### src/rtl/trap_pkg.sv
// Shared types and constants for the trap/return sequencer: privilege encodings,
// request kinds, FSM states, cause codes and mstatus bit positions.
package trap_pkg;

    localparam logic [1:0] PRIV_U = 2'b00;
    localparam logic [1:0] PRIV_S = 2'b01;
    localparam logic [1:0] PRIV_M = 2'b11;

    typedef enum logic [1:0] {
        REQ_EXC  = 2'd0,
        REQ_INT  = 2'd1,
        REQ_MRET = 2'd2,
        REQ_SRET = 2'd3
    } req_type_e;

    typedef enum logic [1:0] {
        ST_IDLE     = 2'd0,
        ST_COMMIT   = 2'd1,
        ST_REDIRECT = 2'd2
    } state_e;

    localparam logic [4:0] CAUSE_ILLEGAL_INST = 5'd2;

    localparam int MSTATUS_SIE    = 1;
    localparam int MSTATUS_MIE    = 3;
    localparam int MSTATUS_SPIE   = 5;
    localparam int MSTATUS_MPIE   = 7;
    localparam int MSTATUS_SPP    = 8;
    localparam int MSTATUS_MPP_LO = 11;
    localparam int MSTATUS_MPP_HI = 12;

    function automatic logic [31:0] align_word(input logic [31:0] addr);
        return {addr[31:2], 2'b00};
    endfunction

endpackage

### src/rtl/trap_target_calc.sv
// Combinational trap resolution: illegal-return demotion, M/S delegation, new status
// fields, epc/cause values and redirect target. VECTORED_TVEC_EN enables vectored interrupts.
module trap_target_calc
    import trap_pkg::*;
(
    input  req_type_e   req_type_i,
    input  logic [4:0]  req_cause_i,
    input  logic [31:0] req_pc_i,
    input  logic [1:0]  priv_i,
    input  logic [63:0] mstatus_i,
    input  logic [63:0] medeleg_i,
    input  logic [31:0] mideleg_i,
    input  logic [31:0] mtvec_i,
    input  logic [31:0] mepc_i,
    input  logic [31:0] mcause_i,
    input  logic [31:0] stvec_i,
    input  logic [31:0] sepc_i,
    input  logic [31:0] scause_i,
    output logic [6:0]  mstatus_set_o,
    output logic [31:0] mepc_set_o,
    output logic [31:0] mcause_set_o,
    output logic [31:0] sepc_set_o,
    output logic [31:0] scause_set_o,
    output logic [1:0]  new_priv_o,
    output logic [31:0] target_pc_o
);

    req_type_e   eff_type;
    logic [4:0]  eff_cause;
    logic        is_int;
    logic        to_s;
    logic [31:0] tvec;
    logic [31:0] vec_off;
    logic [31:0] trap_cause;
    logic [1:0]  mpp;
    logic        mpie, mie, spp, spie, sie;

    always_comb begin
        eff_type  = req_type_i;
        eff_cause = req_cause_i;
        // A return the current privilege may not execute is reported as an illegal instruction.
        if ((req_type_i == REQ_MRET && priv_i != PRIV_M) ||
            (req_type_i == REQ_SRET && priv_i == PRIV_U)) begin
            eff_type  = REQ_EXC;
            eff_cause = CAUSE_ILLEGAL_INST;
        end
        is_int     = (eff_type == REQ_INT);
        to_s       = (priv_i != PRIV_M) &&
                     (is_int ? mideleg_i[eff_cause] : medeleg_i[{1'b0, eff_cause}]);
        trap_cause = {is_int, 26'b0, eff_cause};

        mpp  = mstatus_i[MSTATUS_MPP_HI:MSTATUS_MPP_LO];
        mpie = mstatus_i[MSTATUS_MPIE];
        mie  = mstatus_i[MSTATUS_MIE];
        spp  = mstatus_i[MSTATUS_SPP];
        spie = mstatus_i[MSTATUS_SPIE];
        sie  = mstatus_i[MSTATUS_SIE];

        mepc_set_o   = mepc_i;
        mcause_set_o = mcause_i;
        sepc_set_o   = sepc_i;
        scause_set_o = scause_i;
        new_priv_o   = priv_i;
        tvec         = mtvec_i;
        vec_off      = 32'd0;
        target_pc_o  = 32'd0;

        case (eff_type)
            REQ_MRET: begin
                new_priv_o  = mpp;
                mie         = mstatus_i[MSTATUS_MPIE];
                mpie        = 1'b1;
                mpp         = PRIV_U;
                target_pc_o = mepc_i;
            end
            REQ_SRET: begin
                new_priv_o  = {1'b0, spp};
                sie         = mstatus_i[MSTATUS_SPIE];
                spie        = 1'b1;
                spp         = 1'b0;
                target_pc_o = sepc_i;
            end
            default: begin
                if (to_s) begin
                    sepc_set_o   = align_word(req_pc_i);
                    scause_set_o = trap_cause;
                    spp          = priv_i[0];
                    spie         = mstatus_i[MSTATUS_SIE];
                    sie          = 1'b0;
                    new_priv_o   = PRIV_S;
                    tvec         = stvec_i;
                end else begin
                    mepc_set_o   = align_word(req_pc_i);
                    mcause_set_o = trap_cause;
                    mpp          = priv_i;
                    mpie         = mstatus_i[MSTATUS_MIE];
                    mie          = 1'b0;
                    new_priv_o   = PRIV_M;
                    tvec         = mtvec_i;
                end
`ifdef VECTORED_TVEC_EN
                if (is_int && tvec[1:0] == 2'b01) begin
                    vec_off = {25'b0, eff_cause, 2'b00};
                end
`endif
                target_pc_o = align_word(tvec) + vec_off;
            end
        endcase

        mstatus_set_o = {mpp, mpie, mie, spp, spie, sie};
    end

endmodule

### src/rtl/trap_ctrl.sv
// Trap/return sequencer: IDLE -> COMMIT (CSR trap-set strobe) -> REDIRECT (PC handshake).
// Owns the privilege register. Optional build macro: VECTORED_TVEC_EN.
module trap_ctrl
    import trap_pkg::*;
#(
    parameter logic [1:0] RESET_PRIV = 2'b11
) (
    input  logic        clk_i,
    input  logic        reset_i,
    input  logic        reqValid_i,
    output logic        reqReady_o,
    input  logic [1:0]  reqType_i,
    input  logic [4:0]  reqCause_i,
    input  logic [31:0] reqPc_i,
    input  logic [63:0] csrMStatus_i,
    input  logic [63:0] csrMedeleg_i,
    input  logic [31:0] csrMideleg_i,
    input  logic [31:0] csrMtvec_i,
    input  logic [31:0] csrMepc_i,
    input  logic [31:0] csrMCause_i,
    input  logic [31:0] csrStvec_i,
    input  logic [31:0] csrSepc_i,
    input  logic [31:0] csrSCause_i,
    output logic [6:0]  csrMStatusSet_o,
    output logic [31:0] csrMepcSet_o,
    output logic [31:0] csrMCauseSet_o,
    output logic [31:0] csrSepcSet_o,
    output logic [31:0] csrSCauseSet_o,
    output logic        csrTrapSetEn_o,
    output logic        redirValid_o,
    input  logic        redirReady_i,
    output logic [31:0] redirPc_o,
    output logic [1:0]  privMode_o
);

    state_e      state_q, state_d;
    logic [1:0]  priv_q, priv_d;
    req_type_e   req_type_q, req_type_d;
    logic [4:0]  req_cause_q, req_cause_d;
    logic [31:0] req_pc_q, req_pc_d;
    logic [31:0] redir_pc_q, redir_pc_d;

    logic [6:0]  calc_mstatus;
    logic [31:0] calc_mepc, calc_mcause, calc_sepc, calc_scause, calc_target;
    logic [1:0]  calc_priv;
    logic        accept;

    trap_target_calc u_calc (
        .req_type_i    (req_type_q),
        .req_cause_i   (req_cause_q),
        .req_pc_i      (req_pc_q),
        .priv_i        (priv_q),
        .mstatus_i     (csrMStatus_i),
        .medeleg_i     (csrMedeleg_i),
        .mideleg_i     (csrMideleg_i),
        .mtvec_i       (csrMtvec_i),
        .mepc_i        (csrMepc_i),
        .mcause_i      (csrMCause_i),
        .stvec_i       (csrStvec_i),
        .sepc_i        (csrSepc_i),
        .scause_i      (csrSCause_i),
        .mstatus_set_o (calc_mstatus),
        .mepc_set_o    (calc_mepc),
        .mcause_set_o  (calc_mcause),
        .sepc_set_o    (calc_sepc),
        .scause_set_o  (calc_scause),
        .new_priv_o    (calc_priv),
        .target_pc_o   (calc_target)
    );

    always_ff @(posedge clk_i or negedge reset_i) begin
        if (!reset_i) begin
            state_q     <= ST_IDLE;
            priv_q      <= RESET_PRIV;
            req_type_q  <= REQ_EXC;
            req_cause_q <= 5'd0;
            req_pc_q    <= 32'd0;
            redir_pc_q  <= 32'd0;
        end else begin
            state_q     <= state_d;
            priv_q      <= priv_d;
            req_type_q  <= req_type_d;
            req_cause_q <= req_cause_d;
            req_pc_q    <= req_pc_d;
            redir_pc_q  <= redir_pc_d;
        end
    end

    assign accept = (state_q == ST_IDLE) && reqValid_i;

    always_comb begin
        state_d     = state_q;
        priv_d      = priv_q;
        req_type_d  = req_type_q;
        req_cause_d = req_cause_q;
        req_pc_d    = req_pc_q;
        redir_pc_d  = redir_pc_q;
        case (state_q)
            ST_IDLE: begin
                if (accept) begin
                    req_type_d  = req_type_e'(reqType_i);
                    req_cause_d = reqCause_i;
                    req_pc_d    = reqPc_i;
                    state_d     = ST_COMMIT;
                end
            end
            ST_COMMIT: begin
                // Target is captured here so redirPc_o stays stable even if CSR inputs move.
                priv_d     = calc_priv;
                redir_pc_d = calc_target;
                state_d    = ST_REDIRECT;
            end
            ST_REDIRECT: begin
                if (redirReady_i) begin
                    state_d = ST_IDLE;
                end
            end
            default: state_d = ST_IDLE;
        endcase
    end

    always_comb begin
        reqReady_o      = (state_q == ST_IDLE);
        csrTrapSetEn_o  = (state_q == ST_COMMIT);
        redirValid_o    = (state_q == ST_REDIRECT);
        redirPc_o       = redir_pc_q;
        privMode_o      = priv_q;
        csrMStatusSet_o = 7'd0;
        csrMepcSet_o    = 32'd0;
        csrMCauseSet_o  = 32'd0;
        csrSepcSet_o    = 32'd0;
        csrSCauseSet_o  = 32'd0;
        if (state_q == ST_COMMIT) begin
            csrMStatusSet_o = calc_mstatus;
            csrMepcSet_o    = calc_mepc;
            csrMCauseSet_o  = calc_mcause;
            csrSepcSet_o    = calc_sepc;
            csrSCauseSet_o  = calc_scause;
        end
    end

endmodule

### config.mk
export PLATFORM = asap7
export DESIGN_NAME = trap_ctrl
export DESIGN_NICKNAME = d
export VERILOG_FILES = /design/src/rtl/trap_pkg.sv /design/src/rtl/trap_target_calc.sv /design/src/rtl/trap_ctrl.sv
export SDC_FILE = /design/constraint.sdc
export NUM_CORES = 1
export LEC_CHECK = 0
export ABC_AREA = 1
export ABC_CLOCK_PERIOD_IN_PS = 820
export BUFFER_PORTS_ARGS = -buffer_cell BUFx4_ASAP7_75t_R
export CORE_UTILIZATION = 35
export CORNER = TC
export CTS_CLUSTER_DIAMETER = 20
export DETAILED_ROUTE_END_ITERATION = 8
export GPL_ROUTABILITY_DRIVEN = 0
export PLACE_DENSITY_LB_ADDON = 0.15
export SYNTH_ARGS = -nofsm -noshare
export SYNTH_HDL_FRONTEND = slang
export SYNTH_SLANG_ARGS = --single-unit
### constraint.sdc
# times in ps, capacitances in fF
create_clock -name clk_i -period 820 [get_ports clk_i]
set_input_delay 246 -clock clk_i [delete_from_list [all_inputs] [get_ports clk_i]]
set_output_delay 246 -clock clk_i [all_outputs]
set_load 0.5 [all_outputs]
==> Word-level counts from Yosys, hierarchy flattened <==
Index checks and enable logic that the tools add are counted.
{ "totals": {"input_bits": 395, "register_bits": 75} }
{ "classes": {"n_eq_ne": 10, "reduce_logical": 10, "order_cmp": 2, "mux": 40} }
{ "op_table": {"columns": ["op", "count"], "rows": [
  ["two-way mux 32 bit", 14],
  ["one-hot mux 32 bit (2 select lines)", 1],
  ["binary-select mux 1 bit (select 5 bit)", 2],
  ["equality test 2 bit, second input constant", 5],
  ["two-way mux 2 bit", 5],
  ["one-hot mux 1 bit (2 select lines)", 5],
  ["two-way mux 1 bit", 8],
  ["one-hot mux 2 bit (2 select lines)", 2],
  ["< comparator 5 x 7 -> 1 bit, second input constant", 1],
  ["two-way mux 7 bit", 1],
  ["< comparator 5 x 6 -> 1 bit, second input constant", 1],
  ["one-hot mux 2 bit (3 select lines)", 1],
  ["two-way mux 5 bit", 1],
  ["equality test 2 x 1 -> 1 bit, second input constant", 2],
  ["logical AND 1 bit", 4],
  ["logical NOT 2 bit", 2],
  ["!= test 2 x 1 -> 1 bit, second input constant", 2],
  ["AND reduction 2 bit", 2],
  ["!= test 2 bit, second input constant", 1],
  ["OR reduction 2 bit", 1],
  ["logical OR 1 bit", 1]
]} }

==> Depth between registers and ports, before layout <==
Gate-level depths: netlist (run 1).
{ "depth": {"ltp_word": 11, "ltp_mapped": 20} }

==> Hierarchy <==
A second synthesis (run 1) with hierarchy kept.
{ "hier_totals": {"hier_cells": 1323, "area_unflattened_um2": 153.804} }
{ "modules_own_cells": {"columns": ["mod", "area_per_inst_um2", "cells_each", "n_inst"], "rows": [
  ["trap_target_calc", 78.965, 760, 1],
  ["trap_ctrl", 74.839, 563, 1]
]} }

==> Worst setup path after synthesis (run 1) <==
Ideal clock, no wire load.
{ "synth_path": {"kind": "input-to-output", "startpoint": "input csrMideleg_i[5]", "endpoint": "output csrMCauseSet_o[14]", "setup_slack_ps": 85.0, "path_stages": 13, "arrival_time_ps": 489.0, "n_path_buf": 2, "path_cell_list": "NOR2x1 INVx1 NAND3x1 INVx1 AOI21x1 AOI21x1 NAND2x1 AOI21x1 NAND2x1 AOI21x1 BUFx3 BUFx2 OA211x2"} }
{ "synth_via": {"elab_chain_len": 7} }
{ "synth_rtl": {"columns": ["element", "line_no", "source"], "rows": [
  ["start: declaration", "trap_ctrl.sv:17", "input logic [31:0] csrMideleg_i,"],
  ["binary-select mux 1 bit (select 5 bit)", "trap_target_calc.sv:49", "(is_int ? mideleg_i[eff_cause] : medeleg_i[{1'b0, eff_cause}]);"],
  ["two-way mux 1 bit (implied by the code)", "trap_target_calc.sv:49", null],
  ["two-way mux 1 bit", "trap_target_calc.sv:49", null],
  ["logical AND 1 bit", "trap_target_calc.sv:48", "to_s = (priv_i != PRIV_M) &&"],
  ["two-way mux 32 bit", "trap_target_calc.sv:84", "if (to_s) begin"],
  ["two-way mux 32 bit", "trap_target_calc.sv:68", "case (eff_type)"],
  ["two-way mux 32 bit", "trap_ctrl.sv:133", "if (state_q == ST_COMMIT) begin"],
  ["end: declaration", "trap_ctrl.sv:26", "output logic [31:0] csrMCauseSet_o,"]
]} }
Every way passes these cells. The select of a mux whose other input is x is not followed.

==> Final worst setup path (run 1) <==
{ "layout_path": {"startpoint": "input csrMideleg_i[5]", "endpoint": "output csrMepcSet_o[21]"} }
{ "layout_via": {"elab_chain_len": 7} }
{ "layout_rtl": {"columns": ["element", "line_no", "source"], "rows": [
  ["binary-select mux 1 bit (select 5 bit)", "trap_target_calc.sv:49", null],
  ["two-way mux 1 bit (implied by the code)", "trap_target_calc.sv:49", null],
  ["two-way mux 1 bit", "trap_target_calc.sv:49", null],
  ["logical AND 1 bit", "trap_target_calc.sv:48", null],
  ["two-way mux 32 bit", "trap_target_calc.sv:84", null],
  ["two-way mux 32 bit", "trap_target_calc.sv:68", null],
  ["two-way mux 32 bit", "trap_ctrl.sv:133", null],
  ["end: declaration", "trap_ctrl.sv:25", "output logic [31:0] csrMepcSet_o,"]
]} }
Every way passes these cells. The select of a mux whose other input is x is not followed.

==> reports/results.ini, run 1 <==
[timing]
finalCritPeriodShare = 0.991
finalHoldViolCount = 0
slew_headroom = 0.159
fin_crit_ps = 813
setup_viol = 0
max_freq_mhz = 1230
finClkSkew_ps = 4.50
maxSlewViolCount = 0
worst_pin_slew_ps = 269
rsz0062_at_grt = yes

[pwr]
switching_share = 0.503
irDropWorstVdd_uv = 3760
power.switching_mw = 0.888
p_int_mw = 0.879
combPwrFrac = 0.831
p_leak_nw = 156
total_power_mw = 1.77
clockPowerShare = 0.040
cellPowerDensity_nw_per_um2 = 9930
power_frac_seq = 0.129

[finish]
drive_gt1_frac = 0.425
fin_area_sq_um = 178
fillers = 1879
multiInputGateArea_sq_um = 77.2
antenna_cells = 0
seq_area_sq_um = 27.7
fin_nets = 1954
area_delta_synth_final_pct = 54.1

[setup_path]
path_cells = BUFx4 > NOR2x1 > INVx1 > NAND3x1 > INVx1 > AOI21x1 > AOI21x1 > NAND2x1 > AOI21x1 > NAND2x1 > NAND2x1 > AOI21x1 > BUFx6f > BUFx12f > OAI21x1 > AOI21x1 > BUFx4
cp.required_ps = 574
critPathLaunch = csrMideleg_i[5]
crit_slowest_cell = BUFx6f
start_kind = primary input
crit_path_frequent_cell = AOI21x1
worst-setup-path-type = in2out
r2r_cells = 18
crit_path_max_incr_delay_ps = 34
arrival_ps = 567
crit_path_end_kind = output pin
crit_buf_inv = 6
worstPathMaxFanout = 18
rrSetupSlack_ps = 320
r2r_end = redirPc_o[28]
r2r-start = privMode_o[0]
path_delay_family = buffers and inverters

[routing]
viasPerCell = 6.92
m4_length_um = 652
wl_m2_um = 1610
drt-initial-drc-count = 129
wl_m3_um = 1880
drcViolationCount = 0
vias = 11800
routed_wl_um = 4440
first_pass_iters = 4
ant_nets = 0
wl_per_cell_um = 2.61

[yosys]
yosys_warnings = 1
synth_cell_types = 30
syn_area_per_cell_sq_um = 0.118
ys_seq_area_frac = 0.239
synth.most_common_cell = AOI21x1
ys_ff_latch = 73
synthTopCellsByArea = DFFASRHQNx1 24%, AOI21x1 18%, NOR2x1 12%
synth_top_area_frac = 0.239
yosys.area.top_type = DFFASRHQNx1
synth_ff_type = DFFASRHQNx1
synthTopCellsByCount = 174 x AOI21x1, 154 x NOR2x1, 107 x OAI21x1
netlist_instances = 983
syn-cell-area_sq_um = 116
ys_async_sr_fraction = 1.00

[clocking]
cts_sinks = 73
path_clk_slew_ps = 27
clk_path_buf_depth = 2
cts_max_level = 3
postCtsHoldBufs = 0
cts_tree = done
root_buffer = BUFx4
clock_latency_ps = 66
cts_buffers = 9

[worst_hold_path]
hp-start = redirPc_o[14]
min_path_cells = 3
hold_path.class = reg2reg
min_to = redirPc_o[14]

[floorplan]
rows = 67
core-area_sq_um = 328
io_pins = 567
fp.dieW_um = 20.2
die_area_sq_um = 407
initial_utilization = 0.352
die_y_um = 20.2

[placement]
hpwl_um = 3420
port_buffers = 471
dpl_cell_area_sq_um = 168

[grt]
grt_pass1_vias = 10700
grt_max_degree = 79
grt_pass1_wl_um = 6330
overflow = 0
gr-usage-all-layers = 0.126

[job]
drv_cap = 0

[outcome]
status = finished clean

==> per-stage QoR <==
stage | cells | setup slack (ps) | setup TNS, ps | hold WS (ps) | util
after floorplan | 1055 | 85.0 | 0 | 68.7 | -
after global placement | 1615 | 4.61 | 0 | 69.6 | 0.512
after detailed placement | 1615 | 2.76 | 0 | 69.9 | 0.512
after CTS | 1643 | 1.13 | 0 | 69.1 | 0.522
after global routing | 1698 | -6.45 | -86.2 | 69.8 | 0.542
final | 1698 | 7.05 | 0 | 68.7 | 0.542
==> state kept, by name, summed over array words and instances, names as in the netlist <==
signal and flops:
privMode_o 2, req_pc_q 30, redirPc_o 32, state_q 2, req_type_q 2, req_cause_q 5
==> cells by family after synthesis <==
kind of cell	share of synthesized area
AND/OR/NAND/NOR	0.267
AO/OA/AOI/OAI	0.395
flip-flops	0.239
buffers and inverters	0.0987
other	0.000379
==> tightest hold or removal path: cells and delay by family, from the launching register on <==
family | cells | cell delay, ps
compound gates | 1 | 8
buf+inv | 1 | 11
flops | 1 | 55
simple gates | 1 | 12
==> how the worst max path moves through the flow <==
stage / to / depth (start not counted)
2_1_floorplan: csrMCauseSet_o[14] / 13
3_3_place_gp: csrMepcSet_o[25] / 17
3_5_place_dp: csrMepcSet_o[21] / 17
4_1_cts: csrMepcSet_o[21] / 19
5_1_grt: csrMStatusSet_o[2] / 18
6_report: csrMepcSet_o[21] / 17
==> power groups by stage <==
stage               Combinational (mW)  Clock, mW  Sequential [mW]
floorplan                        0.932          0            0.224
global placement                  1.28          0            0.234
detailed placement                1.28          0            0.234
CTS                               1.31     0.0716            0.229
global route                      1.53     0.0746            0.232
finish                            1.47     0.0700            0.229
==> what timing repair did <==
action,CTS,global route
pin swaps,3,16
resized for setup,11,35
cloned,1,5
endpoints found under the setup margin,135,125
setup buffers,11,50
==> cells in the final DEF (no fill, tap or decap), drive strengths merged, types with 3 or more instances in the layout <==
master	count
BUF	589
AOI21	174
NOR2	157
OAI21	107
INV	99
NAND2	87
DFFASRHQN	73
TIEHI	73
AND3	60
AO21	45
OA211	28
AO221	20
NAND3	13
AO32	12
OR2	6
OA21	5
AND4	4
AND2	3
NOR3	3
==> routing by layer <==
| layer | vias up | part of all wire | GRT usage |
|---|---|---|---|
| M6 | 0 | 0 | 0 |
| M7 | - | 0 | 0 |
| M5 | 2 | 0.065 | 0.0475 |
| M4 | 259 | 0.15 | 0.0757 |
| M2 | 6191 | 0.36 | 0.277 |
| M3 | 877 | 0.42 | 0.224 |
| M1 | 4428 | - | - |
==> layout make-up <==
cell class                      instances  share of cell area
Sequential cell                        73               0.155
Timing Repair Buffer                  580               0.338
Inverter                               92              0.0237
Tap cell                              134              0.0219
Multi-Input combinational cell        730               0.434
Clock inverter                          7             0.00377
Clock buffer                            9             0.00516
Tie cell                               73              0.0179
Power figures use the tool's default switching activity.
==> run 2, diff against run 1 <==
- CORE_AREA: default -> 1 1 18.7 18.9
- CORE_UTILIZATION: 35 -> default
- DIE_AREA: default -> 0 0 19.7 19.9
==> run 2 against run 1 <==
- clock power about the same
- non-clock buffer count down 24
- sequential cell count stayed put
- die area fell by 3.6%
- wire length fell by 4.2%
- combinational power down 3%
- global-route usage rose by 0.11 points
==> reports/results.ini, run 2 (synthesized netlist as in run 1, its figures left out) <==
[outcome]
status = finished clean

[finish]
area_delta_synth_final_pct = 52.0
antenna_cells = 0
fin_area_sq_um = 176
mostFrequentLayoutCells = 481 x BUFx4, 174 x AOI21x1, 154 x NOR2x1
fin_nets = 1931
largest_reg_flops = 32
final_common_cell = BUFx4
fillers = 1808
drive_gt1_frac = 0.411

[worst_hold_path]
hold_path.class = reg2reg

[routing]
first_pass_iters = 4
wl_m2_um = 1460
ant_nets = 0
wl_per_cell_um = 2.54
wl_m3_um = 1810
vias = 11600
drcViolationCount = 0
drt-initial-drc-count = 206
routed_wl_um = 4260
viasPerCell = 6.94
m4_length_um = 657

[pwr]
irDropWorstVdd_uv = 5220
cellPowerDensity_nw_per_um2 = 9850
p_leak_nw = 154

[setup_path]
crit_path_end_kind = output pin
start_kind = primary input
worst-setup-path-type = in2out
path_delay_family = buffers and inverters
arrival_ps = 565
cp.required_ps = 574
worstPathMaxFanout = 9
crit_path_max_incr_delay_ps = 31
crit_buf_inv = 6
path_cells = BUFx4 > NOR2x1 > INVx1 > NAND3x1 > INVx1 > AOI21x1 > AOI21x1 > NAND2x1 > AOI21x1 > NAND2x1 > NAND2x1 > AOI21x1 > BUFx6f > BUFx3 > OAI21x1 > AOI21x1 > BUFx4
crit_slowest_cell = BUFx6f
crit_path_frequent_cell = AOI21x1

[floorplan]
initial_utilization = 0.367
io_pins = 567
core-area_sq_um = 315
die_area_sq_um = 392
rows = 66
die_y_um = 19.9
fp.dieW_um = 19.7

[job]
drv_cap = 0

[clocking]
postCtsHoldBufs = 0
root_buffer = BUFx4
cts_sinks = 73
cts_tree = done
cts_buffers = 9
clock_latency_ps = 64
clk_path_buf_depth = 2
path_clk_slew_ps = 25
cts_max_level = 3

[placement]
place_ws_ps = 7.84
dpl_cell_area_sq_um = 167
port_buffers = 471
hpwl_um = 3230

[grt]
grt_pass1_vias = 10500
grt_pass1_wl_um = 6130
overflow = 0
grt_max_degree = 117
gr-usage-all-layers = 0.127

[timing]
finalCritPeriodShare = 0.989
fin_crit_ps = 811
max_freq_mhz = 1230
slew_headroom = 0.246
setup_viol = 0
maxSlewViolCount = 0
worst_pin_slew_ps = 241
rsz0062_at_grt = yes
finClkSkew_ps = 3.92
layout_setup_ws_ps = 9.29
finalHoldViolCount = 0

[run 2: cell types whose count changed in the layout (fill, tap and decap cells not counted), moves of 2 or more]
| cell | before | now |
|---|---|---|
| INVx3 | 5 | 3 |
| INVx4 | 2 | 4 |
| NAND2x1 | 76 | 80 |
| BUFx2 | 0 | 2 |
| BUFx6f | 16 | 10 |
| NOR2x2 | 7 | 4 |
| INVx6 | 3 | 0 |
| NOR2x1 | 150 | 154 |
| NAND2x2 | 11 | 7 |
| BUFx3 | 79 | 58 |
[run 2: layout make-up]
| class | instances | area, sq um | area share |
|---|---|---|---|
| Clock buffer | 12 | 1.27 | 0.00722 |
| Clock inverter | 4 | 0.321 | 0.00183 |
| Inverter | 92 | 4.20 | 0.0239 |
| Multi-Input combinational cell | 731 | 77.0 | 0.438 |
| Sequential cell | 73 | 27.7 | 0.158 |
| Tap cell | 132 | 3.85 | 0.0219 |
| Tie cell | 73 | 3.19 | 0.0182 |
| Timing Repair Buffer | 556 | 58.2 | 0.331 |
[run 2: layer usage]
layer | up-vias | global-route usage | part of all wire
M6 | 0 | 0 | 0
M2 | 6022 | 0.274 | 0.34
M3 | 946 | 0.231 | 0.42
M4 | 266 | 0.0707 | 0.15
M1 | 4383 | - | -
M7 | - | 0 | 0
M5 | 0 | 0.0523 | 0.078
[run 2: worst paths after layout]
path / end / slack, ps / startpoint / cells past startpoint
worst max register to register: redirPc_o[24] / 313 / privMode_o[1] / 20
worst max-delay path: csrMepcSet_o[10] / 9 / csrMideleg_i[5] / 17
worst min-delay path: redirPc_o[10] / 69 / redirPc_o[10] / 3
worst min register to register: redirPc_o[10] / 69 / redirPc_o[10] / 3
max in group asynchronous: privMode_o[0] / 513 / reset_i / 1
min in group asynchronous: redirPc_o[21] / 198 / reset_i / 1
[run 2: worst register-to-register path: cells and delay by family, from the launching register on]
| family | cells | stage delay (ps) |
|---|---|---|
| AO/OA/AOI/OAI | 5 | 72 |
| AND/OR/NAND/NOR | 9 | 187 |
| flip-flops | 1 | 77 |
| buffers and inverters | 6 | 154 |
[run 2: where the power goes]
| group | leakage, nW | switching [mW] | internal, mW |
|---|---|---|---|
| combinational | 139 | 0.788 | 0.643 |
| clock | 1.88 | 0.0406 | 0.0293 |
| sequential | 12.9 | 0.0444 | 0.184 |
[run 2: repair_timing]
action / in CTS / in global routing
setup buffers: 21 / 25
resized for setup: 17 / 30
endpoints found under the setup margin: 135 / 131
pin swaps: 3 / 9
gates cloned: 1 / 5
[run 2: per-stage QoR]
step	TNS [ps]	util	total power, mW	cells	hold WS, ps
after CTS	0	0.545	1.62	1644	69.5
after detailed placement	0	0.532	1.51	1606	69.9
after global placement	0	0.532	1.50	1606	69.5
after floorplan	0	-	1.16	1055	68.7
after global routing	-51.7	0.558	1.80	1673	71.2
final	0	0.558	1.73	1673	68.8
